This design was run with modified .lib files in place of the original ASAP7 PDK's. Gate delays, capacitances and power were changed (see the excerpt below), so these are not the results of the original ASAP7. The PDK's .lef, .gds and wire RC files are unchanged.

<file path="src/rtl/lc3_decode.sv">
`default_nettype none
// ============================================================================
// Module  : lc3_decode
// Brief   : LC3 Decode pipeline stage. Registers the fetched instruction and
//           its NPC on an accept strobe and produces registered Execute,
//           Writeback and Memory control words decoded from the incoming
//           opcode. Opcodes outside the supported subset raise illegal_op.
// Revision: 1.0 - initial release
// ============================================================================
module lc3_decode #(
    parameter int DATA_WIDTH           = 16,
    parameter bit ZERO_CTRL_ON_ILLEGAL = 1'b1
) (
    input  logic                  clock,
    input  logic                  reset,
    input  logic                  enable_decode,
    input  logic [DATA_WIDTH-1:0] instr_dout,
    input  logic [DATA_WIDTH-1:0] npc_in,
    output logic [DATA_WIDTH-1:0] IR,
    output logic [DATA_WIDTH-1:0] npc_out,
    output logic [5:0]            E_Control,
    output logic [1:0]            W_Control,
    output logic                  Mem_Control,
    output logic                  decode_valid,
    output logic                  illegal_op
);

    // ------------------------------------------------------------------------
    // Opcode encodings
    // ------------------------------------------------------------------------
    localparam logic [3:0] C_OP_BR   = 4'b0000;
    localparam logic [3:0] C_OP_ADD  = 4'b0001;
    localparam logic [3:0] C_OP_LD   = 4'b0010;
    localparam logic [3:0] C_OP_ST   = 4'b0011;
    localparam logic [3:0] C_OP_JSR  = 4'b0100;
    localparam logic [3:0] C_OP_AND  = 4'b0101;
    localparam logic [3:0] C_OP_LDR  = 4'b0110;
    localparam logic [3:0] C_OP_STR  = 4'b0111;
    localparam logic [3:0] C_OP_RTI  = 4'b1000;
    localparam logic [3:0] C_OP_NOT  = 4'b1001;
    localparam logic [3:0] C_OP_LDI  = 4'b1010;
    localparam logic [3:0] C_OP_STI  = 4'b1011;
    localparam logic [3:0] C_OP_JMP  = 4'b1100;
    localparam logic [3:0] C_OP_RES  = 4'b1101;
    localparam logic [3:0] C_OP_LEA  = 4'b1110;
    localparam logic [3:0] C_OP_TRAP = 4'b1111;

    // ALU function select
    localparam logic [1:0] C_ALU_ADD = 2'b00;
    localparam logic [1:0] C_ALU_AND = 2'b01;
    localparam logic [1:0] C_ALU_NOT = 2'b10;

    // Address-generation source select (pcselect1)
    localparam logic [1:0] C_PC1_NONE  = 2'b00;
    localparam logic [1:0] C_PC1_OFF9  = 2'b01;
    localparam logic [1:0] C_PC1_OFF6  = 2'b10;
    localparam logic [1:0] C_PC1_ZERO  = 2'b11;

    // Writeback source select
    localparam logic [1:0] C_WB_ALU = 2'b00;
    localparam logic [1:0] C_WB_MEM = 2'b01;
    localparam logic [1:0] C_WB_NPC = 2'b10;

    // ------------------------------------------------------------------------
    // Registered state
    // ------------------------------------------------------------------------
    logic [DATA_WIDTH-1:0] ir_q,      ir_d;
    logic [DATA_WIDTH-1:0] npc_q,     npc_d;
    logic [5:0]            e_ctrl_q,  e_ctrl_d;
    logic [1:0]            w_ctrl_q,  w_ctrl_d;
    logic                  mem_ctrl_q, mem_ctrl_d;
    logic                  valid_q,   valid_d;
    logic                  illegal_q, illegal_d;

    // ------------------------------------------------------------------------
    // Raw decode of the incoming opcode (not the held IR)
    // ------------------------------------------------------------------------
    logic [3:0] w_opcode;
    logic [1:0] w_alu_ctrl;
    logic [1:0] w_pcsel1;
    logic       w_pcsel2;
    logic       w_op2sel;
    logic [1:0] w_wb_sel;
    logic       w_mem_ind;
    logic       w_illegal;
    logic [5:0] w_e_raw;
    logic [5:0] w_e_ctrl;
    logic [1:0] w_w_ctrl;
    logic       w_m_ctrl;

    assign w_opcode = instr_dout[DATA_WIDTH-1 -: 4];

    // Translate the 4-bit opcode into individual control fields; unlisted
    // fields stay at zero so each opcode only sets what it uses.
    always_comb begin
        w_alu_ctrl = C_ALU_ADD;
        w_pcsel1   = C_PC1_NONE;
        w_pcsel2   = 1'b0;
        w_op2sel   = 1'b0;
        w_wb_sel   = C_WB_ALU;
        w_mem_ind  = 1'b0;
        w_illegal  = 1'b0;
        case (w_opcode)
            C_OP_ADD: begin
                w_alu_ctrl = C_ALU_ADD;
                w_op2sel   = ~instr_dout[5];   // bit5=0 selects register VSR2
            end
            C_OP_AND: begin
                w_alu_ctrl = C_ALU_AND;
                w_op2sel   = ~instr_dout[5];
            end
            C_OP_NOT: begin
                w_alu_ctrl = C_ALU_NOT;
            end
            C_OP_BR, C_OP_ST: begin
                w_pcsel1 = C_PC1_OFF9;
                w_pcsel2 = 1'b1;
            end
            C_OP_LD: begin
                w_pcsel1 = C_PC1_OFF9;
                w_pcsel2 = 1'b1;
                w_wb_sel = C_WB_MEM;
            end
            C_OP_LDI: begin
                w_pcsel1  = C_PC1_OFF9;
                w_pcsel2  = 1'b1;
                w_wb_sel  = C_WB_MEM;
                w_mem_ind = 1'b1;
            end
            C_OP_STI: begin
                w_pcsel1  = C_PC1_OFF9;
                w_pcsel2  = 1'b1;
                w_mem_ind = 1'b1;
            end
            C_OP_LEA: begin
                w_pcsel1 = C_PC1_OFF9;
                w_pcsel2 = 1'b1;
                w_wb_sel = C_WB_NPC;
            end
            C_OP_LDR: begin
                w_pcsel1 = C_PC1_OFF6;
                w_wb_sel = C_WB_MEM;
            end
            C_OP_STR: begin
                w_pcsel1 = C_PC1_OFF6;
            end
            C_OP_JMP: begin
                w_pcsel1 = C_PC1_ZERO;
            end
            C_OP_JSR, C_OP_RTI, C_OP_RES, C_OP_TRAP: begin
                w_illegal = 1'b1;
            end
            default: begin
                w_illegal = 1'b1;
            end
        endcase
    end

    assign w_e_raw = {w_alu_ctrl, w_pcsel1, w_pcsel2, w_op2sel};

    // Illegal opcodes either force the control words to zero or pass the
    // default decode through, depending on the build option.
    generate
        if (ZERO_CTRL_ON_ILLEGAL) begin : g_zero_on_illegal
            assign w_e_ctrl = w_illegal ? 6'b000000 : w_e_raw;
            assign w_w_ctrl = w_illegal ? 2'b00     : w_wb_sel;
            assign w_m_ctrl = w_illegal ? 1'b0      : w_mem_ind;
        end else begin : g_default_on_illegal
            assign w_e_ctrl = w_e_raw;
            assign w_w_ctrl = w_wb_sel;
            assign w_m_ctrl = w_mem_ind;
        end
    endgenerate

    // Next-state selection: load everything on accept, otherwise hold data
    // and control while dropping the valid flag.
    always_comb begin
        ir_d       = ir_q;
        npc_d      = npc_q;
        e_ctrl_d   = e_ctrl_q;
        w_ctrl_d   = w_ctrl_q;
        mem_ctrl_d = mem_ctrl_q;
        illegal_d  = illegal_q;
        valid_d    = 1'b0;
        if (enable_decode) begin
            ir_d       = instr_dout;
            npc_d      = npc_in;
            e_ctrl_d   = w_e_ctrl;
            w_ctrl_d   = w_w_ctrl;
            mem_ctrl_d = w_m_ctrl;
            illegal_d  = w_illegal;
            valid_d    = 1'b1;
        end
    end

    // Pipeline register with synchronous reset taking priority over accept.
    always_ff @(posedge clock) begin
        if (reset) begin
            ir_q       <= '0;
            npc_q      <= '0;
            e_ctrl_q   <= 6'b000000;
            w_ctrl_q   <= 2'b00;
            mem_ctrl_q <= 1'b0;
            valid_q    <= 1'b0;
            illegal_q  <= 1'b0;
        end else begin
            ir_q       <= ir_d;
            npc_q      <= npc_d;
            e_ctrl_q   <= e_ctrl_d;
            w_ctrl_q   <= w_ctrl_d;
            mem_ctrl_q <= mem_ctrl_d;
            valid_q    <= valid_d;
            illegal_q  <= illegal_d;
        end
    end

    assign IR           = ir_q;
    assign npc_out      = npc_q;
    assign E_Control    = e_ctrl_q;
    assign W_Control    = w_ctrl_q;
    assign Mem_Control  = mem_ctrl_q;
    assign decode_valid = valid_q;
    assign illegal_op   = illegal_q;

endmodule
`default_nettype wire

</file>
<file path="config.mk">
export PLATFORM = asap7
export DESIGN_NAME = lc3_decode
export DESIGN_NICKNAME = d
export VERILOG_FILES = /design/src/rtl/lc3_decode.sv
export SDC_FILE = /design/constraint.sdc
export NUM_CORES = 1
export LEC_CHECK = 0
export BUFFER_PORTS_ARGS = -buffer_cell BUFx4_ASAP7_75t_R
export CAP_MARGIN = 20
export CORE_MARGIN = 3
export CORE_UTILIZATION = 57
export CORNER = TC
export CTS_BUF_LIST = BUFx2_ASAP7_75t_R BUFx4_ASAP7_75t_R BUFx8_ASAP7_75t_R
export DETAILED_ROUTE_END_ITERATION = 12
export PLACE_DENSITY = 0.95
export SYNTH_ARGS = -nofsm -noshare
export SYNTH_HDL_FRONTEND = slang
export SYNTH_SLANG_ARGS = --single-unit
export TC_NLDM_LIB_FILES = /design/modified/asap7sc7p5t_AO_RVT_TT_nldm_211120.lib /design/modified/asap7sc7p5t_INVBUF_RVT_TT_nldm_220122.lib /design/modified/asap7sc7p5t_OA_RVT_TT_nldm_211120.lib /design/modified/asap7sc7p5t_SIMPLE_RVT_TT_nldm_211120.lib /design/modified/asap7sc7p5t_SEQ_RVT_TT_nldm_220123.lib
</file>
<file path="constraint.sdc">
# times in ps, capacitances in fF
create_clock -name clock -period 250 [get_ports clock]
set_input_delay 50 -clock clock [delete_from_list [all_inputs] [get_ports clock]]
set_output_delay 50 -clock clock [all_outputs]
set_load 1 [all_outputs]
</file>
<file path="asap7_excerpts/config.mk">
# Some lines of asap7/config.mk
# A value set with ?= is a default, which the design's own settings replace.
export DONT_USE_CELLS          = *x1p*_ASAP7* *xp*_ASAP7*
export DONT_USE_CELLS          += SDF* ICG*
export IO_PLACER_H             ?= M4
export IO_PLACER_V             ?= M5
export PLACE_DENSITY ?= 0.60
export MIN_ROUTING_LAYER       ?= M2
export MIN_CLK_ROUTING_LAYER   ?= M4
export MAX_ROUTING_LAYER       ?= M7
</file>
<file path="asap7_excerpts/tech.lef">
# Some lines of asap7/lef/asap7_tech_1x_201209.lef
LAYER M1
  TYPE ROUTING ;
  DIRECTION VERTICAL ;
  PITCH 0.036 ;
  WIDTH 0.018 ;
END M1
LAYER M2
  TYPE ROUTING ;
  DIRECTION HORIZONTAL ;
  WIDTH 0.018 ;
  PITCH 0.045 0.036 ;
END M2
LAYER M3
  TYPE ROUTING ;
  DIRECTION VERTICAL ;
  PITCH 0.036 ;
  WIDTH 0.018 ;
END M3
LAYER M4
  TYPE ROUTING ;
  DIRECTION HORIZONTAL ;
  PITCH 0.048 ;
  WIDTH 0.024 ;
END M4
LAYER M5
  TYPE ROUTING ;
  DIRECTION VERTICAL ;
  PITCH 0.048 ;
  WIDTH 0.024 ;
END M5
LAYER M6
  TYPE ROUTING ;
  DIRECTION HORIZONTAL ;
  PITCH 0.064 ;
  WIDTH 0.032 ;
END M6
LAYER M7
  TYPE ROUTING ;
  DIRECTION VERTICAL ;
  PITCH 0.064 ;
  WIDTH 0.032 ;
  TYPE ROUTING ;
  DIRECTION VERTICAL ;
END M7
# Some lines of asap7/lef/asap7sc7p5t_28_R_1x_220121a.lef
SITE asap7sc7p5t
  CLASS CORE ;
  SIZE 0.054 BY 0.270 ;
END asap7sc7p5t
</file>
<file path="asap7_excerpts/setRC.tcl">
# Some lines of asap7/setRC.tcl
# Resistance in kohm and capacitance in fF, per um of wire. Final timing uses extracted values instead.
set_layer_rc -layer M2 -resistance 4.62311E-02 -capacitance 1.84542E-01
set_layer_rc -layer M3 -resistance 3.63251E-02 -capacitance 1.53955E-01
set_layer_rc -layer M4 -resistance 2.03083E-02 -capacitance 1.89434E-01
set_layer_rc -layer M5 -resistance 1.93005E-02 -capacitance 1.71593E-01
set_layer_rc -layer M6 -resistance 1.18619E-02 -capacitance 1.76146E-01
set_layer_rc -layer M7 -resistance 1.25311E-02 -capacitance 1.47030E-01
set_wire_rc -signal -resistance 3.23151E-02 -capacitance 1.73323E-01
set_wire_rc -clock -resistance 5.13971E-02 -capacitance 1.44549E-01
</file>
<file path="asap7_excerpts/modified/cells.lib">
/* modified .lib (not the original values) */
/* An excerpt, not the whole library; the values are the modified ones that the flow read. It holds,
   for a selection of cell families, the type with the most total area after synthesis of run 1. It
   also covers part of the worst setup path after layout of run 1. Some of that path's arcs have
   their delay table, with only the index points near the path's slews and loads. The other tables
   are samples, cut to their first index points. All files have the units and conditions of the
   first. Everything else is left out. */
/* /design/modified/asap7sc7p5t_AO_RVT_TT_nldm_211120.lib (modified) */
library (asap7sc7p5t_AO_RVT_TT_nldm_211120) {
  delay_model : table_lookup;
  capacitive_load_unit (1,ff);
  leakage_power_unit : "1pW";
  time_unit : "1ps";
  voltage_unit : "1V";
  nom_voltage : 0.7;
  lu_table_template (delay_template_7x7_x1) {
    variable_1 : input_net_transition;
    variable_2 : total_output_net_capacitance;
  }
  cell (AO21x1_ASAP7_75t_R) {
    area : 0.08748;
    leakage_power () {
      value : 88.5731;
    }
    pin (Y) {
      direction : output;
      function : "(A1 * A2) + (B)";
      timing () {
        related_pin : "A1";
        timing_sense : positive_unate;
        timing_type : combinational;
        cell_rise (delay_template_7x7_x1) {
          index_1 ("5, 10");
          index_2 ("0.72, 1.44, 2.88");
          values ( \
            "14.1359, 16.9105, 21.9521", \
            "15.0752, 17.8484, 22.8854" \
          );
        }
      }
    }
    pin (A1) {
      direction : input;
      capacitance : 0.528224;
    }
    pin (A2) {
      direction : input;
      capacitance : 0.541519;
    }
    pin (B) {
      direction : input;
      capacitance : 0.5422;
    }
  }
}
/* /design/modified/asap7sc7p5t_INVBUF_RVT_TT_nldm_220122.lib (modified) */
library (asap7sc7p5t_INVBUF_RVT_TT_nldm_211120) {
  lu_table_template (delay_template_7x7_x1) {
    variable_1 : input_net_transition;
    variable_2 : total_output_net_capacitance;
  }
  cell (BUFx2_ASAP7_75t_R) {
    area : 0.0729;
    leakage_power () {
      value : 106.412;
    }
    pin (Y) {
      direction : output;
      function : "A";
    }
    pin (A) {
      direction : input;
      capacitance : 0.571679;
    }
  }
  cell (BUFx4_ASAP7_75t_R) {
    area : 0.10206;
    pin (Y) {
      direction : output;
      function : "A";
      timing () {
        related_pin : "A";
        timing_sense : positive_unate;
        timing_type : combinational;
        cell_fall (delay_template_7x7_x1) {
          index_1 ("5, 10, 20");
          index_2 ("2.88, 5.76");
          values ( \
            "19.4134, 22.1117", \
            "20.6416, 23.3243", \
            "23.2896, 25.9815" \
          );
        }
      }
    }
    pin (A) {
      direction : input;
      capacitance : 0.576464;
    }
  }
  cell (INVx1_ASAP7_75t_R) {
    area : 0.04374;
    leakage_power () {
      value : 60.879;
    }
    pin (Y) {
      direction : output;
      function : "!A";
      timing () {
        related_pin : "A";
        timing_sense : negative_unate;
        timing_type : combinational;
        cell_fall (delay_template_7x7_x1) {
          index_1 ("10, 20");
          index_2 ("0.72, 1.44");
          values ( \
            "5.55337, 7.31491", \
            "7.27639, 9.6295" \
          );
        }
      }
    }
    pin (A) {
      direction : input;
      capacitance : 0.576533;
    }
  }
}
/* /design/modified/asap7sc7p5t_OA_RVT_TT_nldm_211120.lib (modified) */
library (asap7sc7p5t_OA_RVT_TT_nldm_211120) {
  lu_table_template (delay_template_7x7_x1) {
    variable_1 : input_net_transition;
    variable_2 : total_output_net_capacitance;
  }
  power_lut_template (power_template_7x7_x1) {
    variable_1 : input_transition_time;
    variable_2 : total_output_net_capacitance;
  }
  cell (OA211x2_ASAP7_75t_R) {
    area : 0.11664;
    leakage_power () {
      value : 109.328;
    }
    pin (Y) {
      direction : output;
      function : "(A1 * B * C) + (A2 * B * C)";
      timing () {
        related_pin : "A1";
        timing_sense : positive_unate;
        timing_type : combinational;
        cell_rise (delay_template_7x7_x1) {
          index_1 ("5, 10, 20");
          index_2 ("1.44, 2.88");
          values ( \
            "15.1085, 17.513", \
            "15.9178, 18.3252", \
            "17.6953, 20.094" \
          );
        }
      }
      internal_power () {
        related_pin : "C";
        when : "(!A1 * A2 * B)";
        rise_power (power_template_7x7_x1) {
          index_1 ("5, 10");
          index_2 ("1.44, 2.88, 5.76");
          values ( \
            "0.136838, 0.141333, 0.147076", \
            "0.135405, 0.140001, 0.146138" \
          );
        }
      }
    }
    pin (A1) {
      direction : input;
      capacitance : 0.395355;
    }
    pin (A2) {
      direction : input;
      capacitance : 0.418695;
    }
    pin (B) {
      direction : input;
      capacitance : 0.318988;
    }
    pin (C) {
      direction : input;
      capacitance : 0.327608;
    }
  }
}
/* /design/modified/asap7sc7p5t_SIMPLE_RVT_TT_nldm_211120.lib (modified) */
library (asap7sc7p5t_SIMPLE_RVT_TT_nldm_211120) {
  lu_table_template (delay_template_7x7_x1) {
    variable_1 : input_net_transition;
    variable_2 : total_output_net_capacitance;
  }
  power_lut_template (power_template_7x7_x1) {
    variable_1 : input_transition_time;
    variable_2 : total_output_net_capacitance;
  }
  cell (AND2x2_ASAP7_75t_R) {
    area : 0.08748;
    leakage_power () {
      value : 176.747;
    }
    pin (Y) {
      direction : output;
      function : "(A * B)";
      timing () {
        related_pin : "A";
        timing_sense : positive_unate;
        timing_type : combinational;
        cell_rise (delay_template_7x7_x1) {
          index_1 ("5, 10");
          index_2 ("1.44, 2.88");
          values ( \
            "10.2032, 12.0847", \
            "10.8392, 12.715" \
          );
        }
      }
    }
    pin (A) {
      direction : input;
      capacitance : 0.410827;
    }
    pin (B) {
      direction : input;
      capacitance : 0.447374;
    }
  }
  cell (NAND2x1_ASAP7_75t_R) {
    area : 0.08748;
    leakage_power () {
      value : 97.622;
    }
    pin (Y) {
      direction : output;
      function : "(!A) + (!B)";
      timing () {
        related_pin : "A";
        timing_sense : negative_unate;
        timing_type : combinational;
        cell_rise (delay_template_7x7_x1) {
          index_1 ("5, 10");
          index_2 ("0.72, 1.44");
          values ( \
            "6.64134, 8.53843", \
            "7.7392, 9.69856" \
          );
        }
      }
      internal_power () {
        related_pin : "B";
        rise_power (power_template_7x7_x1) {
          index_1 ("5, 10, 20");
          index_2 ("0.72, 1.44");
          values ( \
            "0.135726, 0.141126", \
            "0.130387, 0.134617", \
            "0.125105, 0.128323" \
          );
        }
      }
    }
    pin (A) {
      direction : input;
      capacitance : 0.821852;
    }
    pin (B) {
      direction : input;
      capacitance : 0.821975;
    }
  }
  cell (NOR2x1_ASAP7_75t_R) {
    area : 0.08748;
    leakage_power () {
      value : 70.574;
    }
    pin (Y) {
      direction : output;
      function : "(!A * !B)";
      timing () {
        related_pin : "A";
        timing_sense : negative_unate;
        timing_type : combinational;
        cell_rise (delay_template_7x7_x1) {
          index_1 ("5, 10, 20");
          index_2 ("0.72, 1.44, 2.88");
          values ( \
            "5.88756, 7.66735, 11.1736", \
            "6.84139, 8.63524, 12.1597", \
            "8.3558, 10.3519, 13.8953" \
          );
        }
      }
    }
    pin (A) {
      direction : input;
      capacitance : 1.1015;
    }
    pin (B) {
      direction : input;
      capacitance : 1.1189;
    }
  }
  cell (OR4x1_ASAP7_75t_R) {
    area : 0.10206;
    leakage_power () {
      value : 80.8325;
    }
    pin (Y) {
      direction : output;
      function : "(A) + (B) + (C) + (D)";
      timing () {
        related_pin : "A";
        timing_sense : positive_unate;
        timing_type : combinational;
        cell_rise (delay_template_7x7_x1) {
          index_1 ("5, 10");
          index_2 ("0.72, 1.44");
          values ( \
            "10.5273, 12.9185", \
            "11.8493, 14.2292" \
          );
        }
      }
    }
    pin (A) {
      direction : input;
      capacitance : 0.566366;
    }
    pin (B) {
      direction : input;
      capacitance : 0.524262;
    }
    pin (C) {
      direction : input;
      capacitance : 0.520388;
    }
    pin (D) {
      direction : input;
      capacitance : 0.53887;
    }
  }
  cell (XOR2x2_ASAP7_75t_R) {
    area : 0.16038;
    leakage_power () {
      value : 306.298;
    }
    pin (Y) {
      direction : output;
      function : "(A * !B) + (!A * B)";
      timing () {
        related_pin : "A";
        timing_sense : positive_unate;
        timing_type : combinational;
        when : "!B";
        cell_rise (delay_template_7x7_x1) {
          index_1 ("5, 10, 20");
          index_2 ("1.44, 2.88, 5.76");
          values ( \
            "20.6056, 24.1002, 30.0894", \
            "21.6847, 25.1769, 31.166", \
            "23.6855, 27.1614, 33.1297" \
          );
        }
      }
    }
    pin (A) {
      direction : input;
      capacitance : 0.856378;
    }
    pin (B) {
      direction : input;
      capacitance : 0.903989;
    }
  }
}
/* /design/modified/asap7sc7p5t_SEQ_RVT_TT_nldm_220123.lib (modified) */
library (asap7sc7p5t_SEQ_RVT_TT_nldm_220123) {
  lu_table_template (delay_template_7x7) {
    variable_1 : input_net_transition;
    variable_2 : total_output_net_capacitance;
  }
  power_lut_template (passive_power_template_7x1) {
    variable_1 : input_transition_time;
  }
  cell (DFFHQNx1_ASAP7_75t_R) {
    area : 0.2916;
    leakage_power () {
      value : 280.279;
    }
    pin (QN) {
      direction : output;
      function : "IQN";
      timing () {
        related_pin : "CLK";
        timing_sense : non_unate;
        timing_type : rising_edge;
        cell_rise (delay_template_7x7) {
          index_1 ("20, 40");
          index_2 ("1.44, 2.88");
          values ( \
            "35.1846, 40.1057", \
            "38.5345, 43.4591" \
          );
        }
      }
    }
    pin (CLK) {
      direction : input;
      capacitance : 0.488978;
      internal_power () {
        when : "(!D * !QN)";
        fall_power (passive_power_template_7x1) {
          index_1 ("5, 10, 20");
          values ( \
            "0.395948, 0.393579, 0.389509" \
          );
        }
      }
    }
    pin (D) {
      direction : input;
      capacitance : 0.575587;
    }
    ff (IQN,IQNN) {
      clocked_on : "CLK";
      next_state : "!D";
    }
  }
}
</file>
# results with the modified .lib
After elaboration in Yosys (flattened, before gate mapping). Cells that the tools add are included.

Bits in registers: 43. Latch bits: 0. Memory bits (writable): 0. Memory bits (read-only): 0. Input port bits: 35. Output and inout port bits: 43. Logic and storage cells: 41. Memories: 0.

$add $sub $neg: 0. Multipliers: 0. Divide/modulo/power cells: 0. Order comparisons: 0. Equality and inequality tests: 15. Shifts and indexed selects: 0. Muxes and demuxes: 11. Bitwise operators: 1. Reductions and logical operators: 7.

Operator list (number): $eq A4 B4 Y1 const B (8); $eq A4 B3 Y1 const B (4); $eq A4 B2 Y1 const B (2); $pmux W2 S2 (2); $mux W1 (6); $mux W6 (1); $pmux W2 S3 (1); $reduce_or A2 Y1 (3); $reduce_or A6 Y1 (1); $eq A4 B1 Y1 const B (1); $logic_not A4 Y1 (1); $reduce_or A4 Y1 (1); $reduce_or A3 Y1 (1); $mux W2 (1); $not A1 Y1 (1).

Depth between registers and ports, before layout. Gate-level depths: netlist of run 1.

Word-level depth: 4. Mapped depth: 6. Depth with buffers taken out: 4.

Least setup slack after synthesis of run 1. OpenSTA, ideal clock, no wires.

Kind: in2reg. From: input port instr_dout[14]. To: register e_ctrl_q[1], in the netlist E_Control[1]. Library setup time: 6.7 ps. Arrival time: 126.1 ps. Required time: 243.3 ps. Slack: 117.3 ps. Stages: 6. Path buffers: 2. Cells stage by stage: BUFx6f -> OR2x4 -> OA21x2 -> OAI21x1 -> OA211x2 -> BUFx3.

Longest elaborated chain between the ends: 4. Elaborated cells between the ends (all ways): 15. Classes of those cells: eq/ne (9); mux (3); reduce/logical (3).

RTL lines: from (decl) (line 17) `input logic [DATA_WIDTH-1:0] instr_dout,`; $eq A4 B4 Y1 (tied with other cells) (line 103) `case (w_opcode)`; $reduce_or A6 Y1 (no source line) or $reduce_or A4 Y1 (tied branches); $mux W1 (line 103); $mux W6 (*) (line 165) `assign w_e_ctrl = w_illegal ? 6'b000000 : w_e_raw;`; to (signal assigned) (line 209) `e_ctrl_q <= e_ctrl_d;`; to (decl) (line 69) `logic [5:0] e_ctrl_q, e_ctrl_d;`.

Mark *: on every way between the ends. The rest lies on a longest branch, timed or not. A chain may end at the register's enable or synchronous reset.

Worst setup path after layout of run 1.
From: register w_ctrl_q[1], in the netlist W_Control[1]. To: output port W_Control[1].

RTL lines: from (decl) (line 70) `logic [1:0] w_ctrl_q, w_ctrl_d;`; from (signal assigned) (line 210) `w_ctrl_q <= w_ctrl_d;`; to (decl) (line 22) `output logic [1:0] W_Control,`.

No word-level cell between the ends.

The excerpt's cells in the synthesized netlist of run 1.
Cells by type: DFFHQNx1 (number 43, area of all instances 12.539 um^2); OA211x2 (number 31, area of all instances 3.616 um^2); NAND2x1 (number 33, area of all instances 2.887 um^2); BUFx2 (number 39, area of all instances 2.843 um^2); INVx1 (number 48, area of all instances 2.100 um^2); NOR2x1 (number 10, area of all instances 0.875 um^2); OR4x1 (number 5, area of all instances 0.510 um^2); AND2x2 (number 2, area of all instances 0.175 um^2); AO21x1 (number 2, area of all instances 0.175 um^2); XOR2x2 (number 1, area of all instances 0.160 um^2); other types (12) (number 30, area of all instances 3.120 um^2); all cells (number 244, area of all instances 29.000 um^2).

Worst setup path after layout of run 1, arc by arc. Loads are pin plus wire capacitance. Wire resistance can move a delay away from a plain table lookup.

Kind: reg2out. Launch clock arrival: 39.7 ps.

Arcs: DFFHQNx1 (pins CLK -> QN, edge in and out rise -> rise, input wire delay 0.0 ps, input slew 27.9 ps, load capacitance 2.03 fF, arc delay 38.4 ps); INVx1 (pins A -> Y, edge in and out rise -> fall, input wire delay 0.2 ps, input slew 18.8 ps, load capacitance 0.84 fF, arc delay 7.4 ps); BUFx4 (pins A -> Y, edge in and out fall -> fall, input wire delay 0.1 ps, input slew 7.7 ps, load capacitance 1.36 fF, arc delay 18.6 ps).

Arrival time: 104.6 ps. Required time: 200.0 ps. Slack: 95.4 ps.

# results with the modified .lib
==> out/results.txt, run 1 <==
Outcome - complete, no violations
Cts repair resizes - 0
Cts hold-fix bufs - 0
Post-route ant nets - 0
Final wirelength - 644 um
Die Footprint - 172 um^2
Fin worst setup slack - 95.4 ps
YS warnings - 1
Setup crit start kind - flop
Pin count of the biggest net entering global routing - 35
Global route overflow - 0
Ys flop type - DFFHQNx1
Leakage - 30.2 nW
Core Area - 47.7 um^2
Diodes inserted - 0
CP endpoint kind - output port
PwrDens - 9350 nW/um^2
Critical R2R Capture - E_Control[3]
Combinational power share - 0.232
Worst vdd ir - 2160 uV
Slew Limit Headroom - 0.650
Worst slew pin tran - 112 ps
Crit path DAT - 105 ps
Post-route design area - 35.4 um^2
Sw Pwr - 0.000103 W
Clk pwr share - 0.299
Final setup skew - 0 ps
Setup violators final - 0
First-pass GRT wire length - 966 um
Leading area contributor after synthesis - DFFHQNx1
Total power - 0.000331 W
Final HPWL DP - 532 um
CTS H-Tree Depth - 2
# rows - 25
CTS root buf - BUFx2
Synthesized area - 29.0 um^2
Clock slew at reported path FFs - 29 ps
Area Growth Syn to Fin - 22.0%
Worst Setup SP - W_Control[1]
CTS tree - done
Avg Cell Area, Syn - 0.119 um^2
WS Path Type - flop to output port
Pre-CTS setup slack - 67.3 ps
Postcts setup bufs - 0
Synth area leaders - DFFHQNx1 43%, OA211x2 12%, NAND2x1 10%
Post-synthesis cell count - 244
Io pins - 78
GP Congestion - 0.492
Most instantiated cells after synthesis - 48 x INVx1, 43 x DFFHQNx1, 39 x BUFx2
Placed cell area - 34.8 um^2
Die extent in y - 13.1 um
Switching part of the total - 0.311
Asr flop ratio synth - 0
Drt drc - 0
Worst R2R Start - E_Control[3]
CTS buffer count - 5
CP max FO - 2
Fill cell count - 260
Final slew viol count - 0
Pint - 0.000228 W
Starting Density - 0.607
Fmax achieved - 6.47 GHz
Top-area cell type share of the netlist area - 0.432
Mapped Nets - 279
Hold Path Class - input pin to flop
Critical Path Sink - W_Control[1]
Post-route setup TNS - 0 ps
Clock Latency Late Sink - 39 ps
RSZ-0062 raised after global routing - no
Clock Path Buffers - 2
GRT Total Usage - 0.0446
Max-cap viol count - 0
WL/cell - 1.94 um
R2R Setup Slk - 184 ps
#FFs+latches synth - 43
Number of global-route vias before repair - 1,827
Seq/Total Area, Yosys - 0.432
Final core area utilization - 0.741
Pre-antenna DRT Iters - 4
Final Cycle Share - 0.618
CTS sink cnt - 43
Seq pwr share - 0.469
Share of layout cells above drive strength 1 - 0.468
Fin nets - 317
R2R depth - 2
DRT iter0 DRCs - 23
Most frequent cell after synthesis - INVx1
Final critical-path required period - 155 ps
Die Wd - 13.1 um
Hold Fails Final Rpt - 0
Via Count - 1,971
Vias per inst - 5.94
Synth cell types - 22
Data required, critical path - 200 ps
IO buf count - 77
[cells by family (layout without fill, tap and decap cells)]
| logic type | after synthesis | count (layout) | synth area share |
|---|---|---|---|
| and+or+nand+nor | 56 | 56 | 0.173 |
| buffers and inverters | 96 | 134 | 0.202 |
| DFF | 43 | 43 | 0.432 |
| xor gates and xnor gates | 1 | 1 | 0.00553 |
| AOI/OAI and AO/OA | 48 | 48 | 0.188 |
[critical path: stages (launching register included)]
cell,delay (ps)
DFFHQNx1,38
INVx1,7
BUFx4,19
[stage by stage]
| stage | hold slack (ps) | std cells |
|---|---|---|
| after detailed placement | 38.5 | 325 |
| after global placement | 38.6 | 325 |
| final | 29.9 | 332 |
| after floorplan | 37.2 | 244 |
| after CTS | 29.4 | 332 |
| after global routing | 26.8 | 332 |
[sequential cells by signal (all words and copies together), names as in the netlist]
signal        cells
E_Control         6
IR               16
W_Control         2
npc_out          16
Mem_Control       1
decode_valid      1
illegal_op        1
[how the worst min path moves through the flow]
| stage | startpoint | to | slack, ps | depth (start not counted) |
|---|---|---|---|---|
| CTS | reset | W_Control[0] | 29 | 2 |
| detailed placement | illegal_op | illegal_op | 39 | 1 |
| global placement | IR[15] | IR[15] | 39 | 2 |
| finish | reset | IR[14] | 30 | 2 |
| global route | reset | W_Control[0] | 27 | 2 |
| floorplan | illegal_op | illegal_op | 37 | 1 |
[cells in the final DEF, fill, tap and decap left out, types with 2 or more instances in the layout]
master	netlist	layout
OR3x1	2	2
INVx1	48	48
NOR2x1	10	10
OA21x2	11	11
AND3x1	2	2
NAND2x1	33	33
AND2x2	2	2
AO21x1	2	2
OR4x1	5	5
OA211x2	31	31
DFFHQNx1	43	43
BUFx4	0	77
BUFx2	39	5
OAI21x1	2	2
[layout make-up]
class | instances | area (um^2) | share of cell area
Sequential cell | 43 | 12.5 | 0.354
Multi-Input combinational cell | 105 | 10.6 | 0.300
Timing Repair Buffer | 78 | 8.00 | 0.226
Inverter | 49 | 2.16 | 0.0610
Tap cell | 50 | 1.46 | 0.0412
Clock buffer | 6 | 0.539 | 0.0152
Clock inverter | 1 | 0.0729 | 0.00206
[metal layers]
metal,vias up,GRT usage,routed length (um)
M1,808,-,-
M4,52,0.0357,95
M5,0,0.0421,93
M3,127,0.0730,254
M6,0,0,0
M7,-,0,0
M2,984,0.0731,201
[power by group through the flow]
stage                      Clock, W  Combinational (W)  Sequential, W
final                     0.0000988          0.0000769       0.000155
after global routing       0.000106          0.0000819       0.000156
after CTS                 0.0000996          0.0000786       0.000155
after detailed placement          0          0.0000784       0.000161
after global placement            0          0.0000773       0.000161
after floorplan                   0          0.0000527       0.000160
No activity file was read; power rests on OpenSTA's default activity.
==> inputs of run 2 (changes only) <==
CORE_UTILIZATION = 53   (was 57)
PLACE_DENSITY = 0.92   (was 0.95)
clock period = 155 ps   (was 250 ps; I/O delays follow)
# results with the modified .lib
==> out/results.txt, run 2 (synthesis gave the netlist of run 1 again) <==
Outcome - complete, no violations
Io pins - 78 (unchanged)
Worst vdd ir - 3300 uV (+53%)
Hold path start - npc_in[2]
Global route overflow - 0 (unchanged)
Starting Density - 0.563 (-0.0448)
Clock slew at reported path FFs - 27 ps (-3 ps)
IO buf count - 77 (unchanged)
Slew Limit Headroom - 0.842 (+0.192)
Data required, critical path - 124 ps (-76 ps)
Area Growth Syn to Fin - 23.2%
Cts repair resizes - 0 (unchanged)
CTS tree - done
Postcts setup bufs - 0 (unchanged)
DRT iter0 DRCs - 54 (+130%)
Min-Delay Endpoint - npc_out[2]
Final slew viol count - 0 (unchanged)
WL/cell - 1.92 um (-1.2%)
RSZ-0062 raised after global routing - no
Commonest non-fill, non-tap cell in the layout - BUFx4
CP endpoint kind - output port
CTS H-Tree Depth - 2 (unchanged)
Worst slew pin tran - 50.5 ps (-61.5 ps)
Hold Fails Final Rpt - 0 (unchanged)
Fmax achieved - 7.52 GHz
Drt drc - 0 (unchanged)
Die Footprint - 179 um^2 (+4.1%)
Vias per inst - 5.78 (-2.6%)
Final core area utilization - 0.693 (-0.0479)
Final Cycle Share - 0.858
# rows - 26 (+4.0%)
Pre-antenna DRT Iters - 3 (-1)
Max-cap viol count - 0 (unchanged)
CTS buffer count - 5 (unchanged)
Die extent in y - 13.4 um (+2.0%)
Placed cell area - 35.3 um^2 (+1.5%)
GRT Total Usage - 0.0440 (-0.000619)
Post-route ant nets - 0 (unchanged)
Clock Path Buffers - 2 (unchanged)
Setup crit start kind - flop
Final HPWL DP - 552 um (+3.9%)
WS Path Type - flop to output port
Commonest cells after routing, fill and taps aside - 77 x BUFx4, 48 x INVx1, 43 x DFFHQNx1, 33 x NAND2x1, 31 x OA211x2
R2R depth - 2 (unchanged)
Via Count - 1,949 (-1.1%)
First-pass GRT wire length - 971 um (+0.52%)
Fill cell count - 290 (+12%)
Post-route setup TNS - 0 ps (unchanged)
Final critical-path required period - 133 ps
Hold Path Class - input pin to flop
CP max FO - 2 (unchanged)
CTS sink cnt - 43 (unchanged)
Clock Latency Late Sink - 38 ps (about the same)
Worst R2R Start - E_Control[3]
Cts hold-fix bufs - 0 (unchanged)
GP Congestion - 0.516 (+5.0%)
PwrDens - 14,300 nW/um^2 (+53%)
Hold Path Depth - 2 (unchanged)
Core Area - 51.6 um^2 (+8.0%)
Leakage - 30.5 nW (+0.84%)
Hold Slack - 14.9 ps (-15.0 ps)
Final setup skew - 0 ps (unchanged)
Die Wd - 13.4 um (+2.0%)
Crit path DAT - 102 ps (-3 ps)
Critical R2R Capture - E_Control[3]
Diodes inserted - 0 (unchanged)
CTS root buf - BUFx2
Setup violators final - 0 (unchanged)
Pin count of the biggest net entering global routing - 28 (-20%)
Number of global-route vias before repair - 1,858 (+1.7%)
Fin nets - 321 (+1.3%)
Final wirelength - 646 um (+0.31%)
R2R Setup Slk - 90 ps (-94 ps)
Post-route design area - 35.7 um^2 (+0.99%)
Share of layout cells above drive strength 1 - 0.474 (+0.00560)
run 2: changes by cell type in the layout (fill, tap and decap cells not counted):
cell | before | now
BUFx8 | 1 | 0
BUFx6f | 1 | 3
BUFx2 | 5 | 6
BUFx3 | 0 | 2
INVx3 | 1 | 0
run 2: report_power, final:
| group | switching [W] | internal [W] | total [W] |
|---|---|---|---|
| Clock | 0.0000953 | 0.0000381 | 0.000133 |
| Combinational | 0.0000509 | 0.0000762 | 0.000127 |
| Sequential | 0.0000110 | 0.000239 | 0.000250 |
run 2: worst max path at each step:
| stage | start | endpoint | slack, ps | cells past startpoint |
|---|---|---|---|---|
| CTS | W_Control[1] | W_Control[1] | 19 | 2 |
| global placement | enable_decode | Mem_Control | 27 | 6 |
| detailed placement | enable_decode | npc_out[12] | 25 | 5 |
| global route | W_Control[1] | W_Control[1] | 16 | 2 |
| floorplan | instr_dout[14] | E_Control[1] | 41 | 6 |
| finish | W_Control[1] | W_Control[1] | 22 | 2 |
run 2: through the flow:
step                      instances  power [W]  setup slack [ps]
after floorplan                 244   0.000343              41.3
after detailed placement        331   0.000389              25.5
final                           337   0.000511              22.1
after global routing            337   0.000533              15.8
after global placement          331   0.000387              27.3
after CTS                       337   0.000518              19.4
run 2: critical path, cell delays in order, from the launching register on:
cell and delay [ps]:
DFFHQNx1 38, INVx1 7, BUFx4 19
run 2: routing by layer:
metal  routed length, um  GRT usage  part of all wire  up-vias
M7                     0          0                 0        -
M5                   101     0.0415              0.16        0
M2                   194     0.0718              0.30      960
M3                   251     0.0705              0.39      118
M4                    99     0.0377              0.15       56
M6                     0          0                 0        0
M1                     -          -                 -      815
run 2: final cells by class:
| cell class | count | area [um^2] | share of cell area |
|---|---|---|---|
| Sequential cell | 43 | 12.5 | 0.351 |
| Multi-Input combinational cell | 105 | 10.6 | 0.297 |
| Timing Repair Buffer | 82 | 8.47 | 0.237 |
| Inverter | 49 | 2.16 | 0.0604 |
| Tap cell | 52 | 1.52 | 0.0424 |
| Clock buffer | 6 | 0.437 | 0.0122 |
==> inputs of run 3 (changes only) <==
ABC_AREA = 1   (was default)
PLACE_DENSITY = 0.91   (was 0.92)
# results with the modified .lib
==> out/results.txt, run 3 <==
Setup violators final - 0 (unchanged)
Number of global-route vias before repair - 1,948 (+4.8%)
Commonest cells after routing, fill and taps aside - 77 x BUFx4, 56 x INVx1, 43 x DFFHQNx1, 40 x NAND2x1, 30 x OA211x2
Commonest non-fill, non-tap cell in the layout - BUFx4
Final slew viol count - 0 (unchanged)
Ys flop type - DFFHQNx1
Share of layout cells above drive strength 1 - 0.437 (-0.0368)
WL/cell - 1.86 um (-2.9%)
Max-cap viol count - 0 (unchanged)
Worst Setup SP - IR[4]
Core Area - 55.1 um^2 (+6.9%)
First-pass GRT wire length - 987 um (+1.6%)
Drt drc - 0 (unchanged)
Vias per inst - 5.54 (-4.2%)
Mapped Nets - 284 (+1.8%)
GRT Total Usage - 0.0433 (-0.000630)
Asr flop ratio synth - 0 (unchanged)
Fmax achieved - 7.44 GHz (-1.0%)
PwrDens - 14,800 nW/um^2 (+3.6%)
Worst slew pin tran - 69.3 ps (+18.8 ps)
Data required, critical path - 124 ps (about the same)
Final HPWL DP - 528 um (-4.5%)
Clock slew at reported path FFs - 30 ps (+3 ps)
Die Footprint - 185 um^2 (+2.9%)
Final wirelength - 646 um (unchanged)
XOR/XNOR Fraction of Synth Area - 0 (-0.00553)
CTS tree - done
Most frequent cell after synthesis - INVx1
Cts repair resizes - 0 (unchanged)
Clock Path Buffers - 2 (unchanged)
Outcome - complete, no violations
RSZ-0062 raised after global routing - no
Final Cycle Share - 0.867 (+0.00895)
Seq/Total Area, Yosys - 0.410 (-0.0221)
Leakage - 31.2 nW (+2.5%)
YS warnings - 1 (unchanged)
Wire length on M2 - 205 um (+5.7%)
Synth cell types - 19 (-14%)
Slew Limit Headroom - 0.783 (-0.0588)
Io pins - 78 (unchanged)
CTS root buf - BUFx2
Via Count - 1,923 (-1.3%)
Avg Cell Area, Syn - 0.123 um^2 (+3.3%)
CTS sink cnt - 43 (unchanged)
Hold path start - reset
Setup crit start kind - flop
Diodes inserted - 0 (unchanged)
Post-synthesis cell count - 249 (+2.0%)
Clock Latency Late Sink - 39 ps (about the same)
Die extent in y - 13.6 um (+1.5%)
Adder-cell area share of the yosys netlist - 0 (unchanged)
DRT iter0 DRCs - 58 (+7.4%)
Postcts setup bufs - 0 (unchanged)
Hold Fails Final Rpt - 0 (unchanged)
Synth area leaders - DFFHQNx1 41%, NAND2x1 11%, OA211x2 11%
Global route overflow - 0 (unchanged)
Top-area cell type share of the netlist area - 0.410 (-0.0221)
Leading area contributor after synthesis - DFFHQNx1
CTS buffer count - 5 (unchanged)
Area Growth Syn to Fin - 18.4%
Die Wd - 13.6 um (+1.5%)
Pin count of the biggest net entering global routing - 64 (+130%)
Pre-antenna DRT Iters - 3 (unchanged)
CP max FO - 2 (unchanged)
Total power - 0.000536 W (+4.9%)
M3 wire length - 252 um (+0.40%)
Largest family of logic cells by synthesized area - buffers and inverters
Most instantiated cells after synthesis - 56 x INVx1, 43 x DFFHQNx1, 40 x NAND2x1
Final core area utilization - 0.657 (-0.0365)
Simple logic cell fraction of the synthesized area - 0.171 (-0.00215)
Non-filler cells, final - 347 (+3.0%)
Fin nets - 328 (+2.2%)
Synthesized area - 30.6 um^2 (+5.4%)
Post-route setup TNS - 0 ps (unchanged)
Worst R2R Start - IR[13]
Placed cells - 340 (+2.7%)
Crit path DAT - 103 ps (about the same)
#FFs+latches synth - 43 (unchanged)
CP endpoint kind - output port
CTS H-Tree Depth - 2 (unchanged)
Cts hold-fix bufs - 0 (unchanged)
Final setup skew - 0 ps (unchanged)
GP Congestion - 0.511 (-1.0%)
WS Path Type - flop to output port
Worst vdd ir - 3560 uV (+7.8%)
Compound-cell area share of the yosys netlist - 0.182 (-0.00528)
Final critical-path required period - 134 ps (+1.39 ps)
IO buf count - 77 (unchanged)
WL M4 - 88 um (-11%)
# rows - 27 (+3.8%)
Post-route ant nets - 0 (unchanged)
Starting Density - 0.555 (-0.00800)
Hold Path Class - input pin to flop
-- run 3: cell count changes after synthesis, sizes merged, moves of 4 or more --
cell   delta
OA21      -9
INV       +8
NAND2     +7
AND2      +6
BUF       -5
OAI21     +5
OR4       -5
OAI22     +4
-- run 3: stage by stage --
| stage | hold slack [ps] | worst slack (ps) | area [um^2] |
|---|---|---|---|
| global route | 2.66 | 15.0 | 36.2 |
| global placement | 38.2 | 26.9 | 35.6 |
| finish | 5.14 | 20.7 | 36.2 |
| floorplan | 29.1 | 51.9 | 30.6 |
| CTS | 3.74 | 19.9 | 36.2 |
| detailed placement | 37.7 | 24.8 | 35.6 |
-- run 3: area by class of cell --
type	instances	area (um^2)
multi-input combinational	107	10.8
tap	54	1.57
fill	294	18.9
clock inverter	1	0.0729
clock buffer	6	0.539
sequential	43	12.5
inverter	57	2.64
timing repair buffer	79	8.03
-- run 3: metal layers --
layer  global-route usage  share of wire  vias up
M7                      0              0        -
M6                      0              0        0
M5                 0.0413           0.15        2
M4                 0.0294           0.14       61
M3                 0.0741           0.39      109
M2                 0.0721           0.32      932
M1                      -              -      819
-- run 3: worst max-delay path: stages, from the launching register on --
cell,delay [ps]
DFFHQNx1,38
INVx1,7
BUFx4,18
-- run 3: power by group --
group | internal [W] | switching [W]
clock network | 0.0000549 | 0.000104
registers | 0.000239 | 0.0000116
logic | 0.0000723 | 0.0000534
-- run 3: cells by family after synthesis --
| kind of cell | Yosys count |
|---|---|
| and+or+nand+nor | 59 |
| buffers and inverters | 99 |
| AOI/OAI and AO/OA | 48 |
| DFF | 43 |
-- run 3: worst paths after layout --
path / end / slack (ps) / cells past startpoint
max: IR[4] / 21 / 2
min: decode_valid / 5 / 2
max reg2reg: IR[13] / 82 / 4
min reg2reg: E_Control[0] / 37 / 2
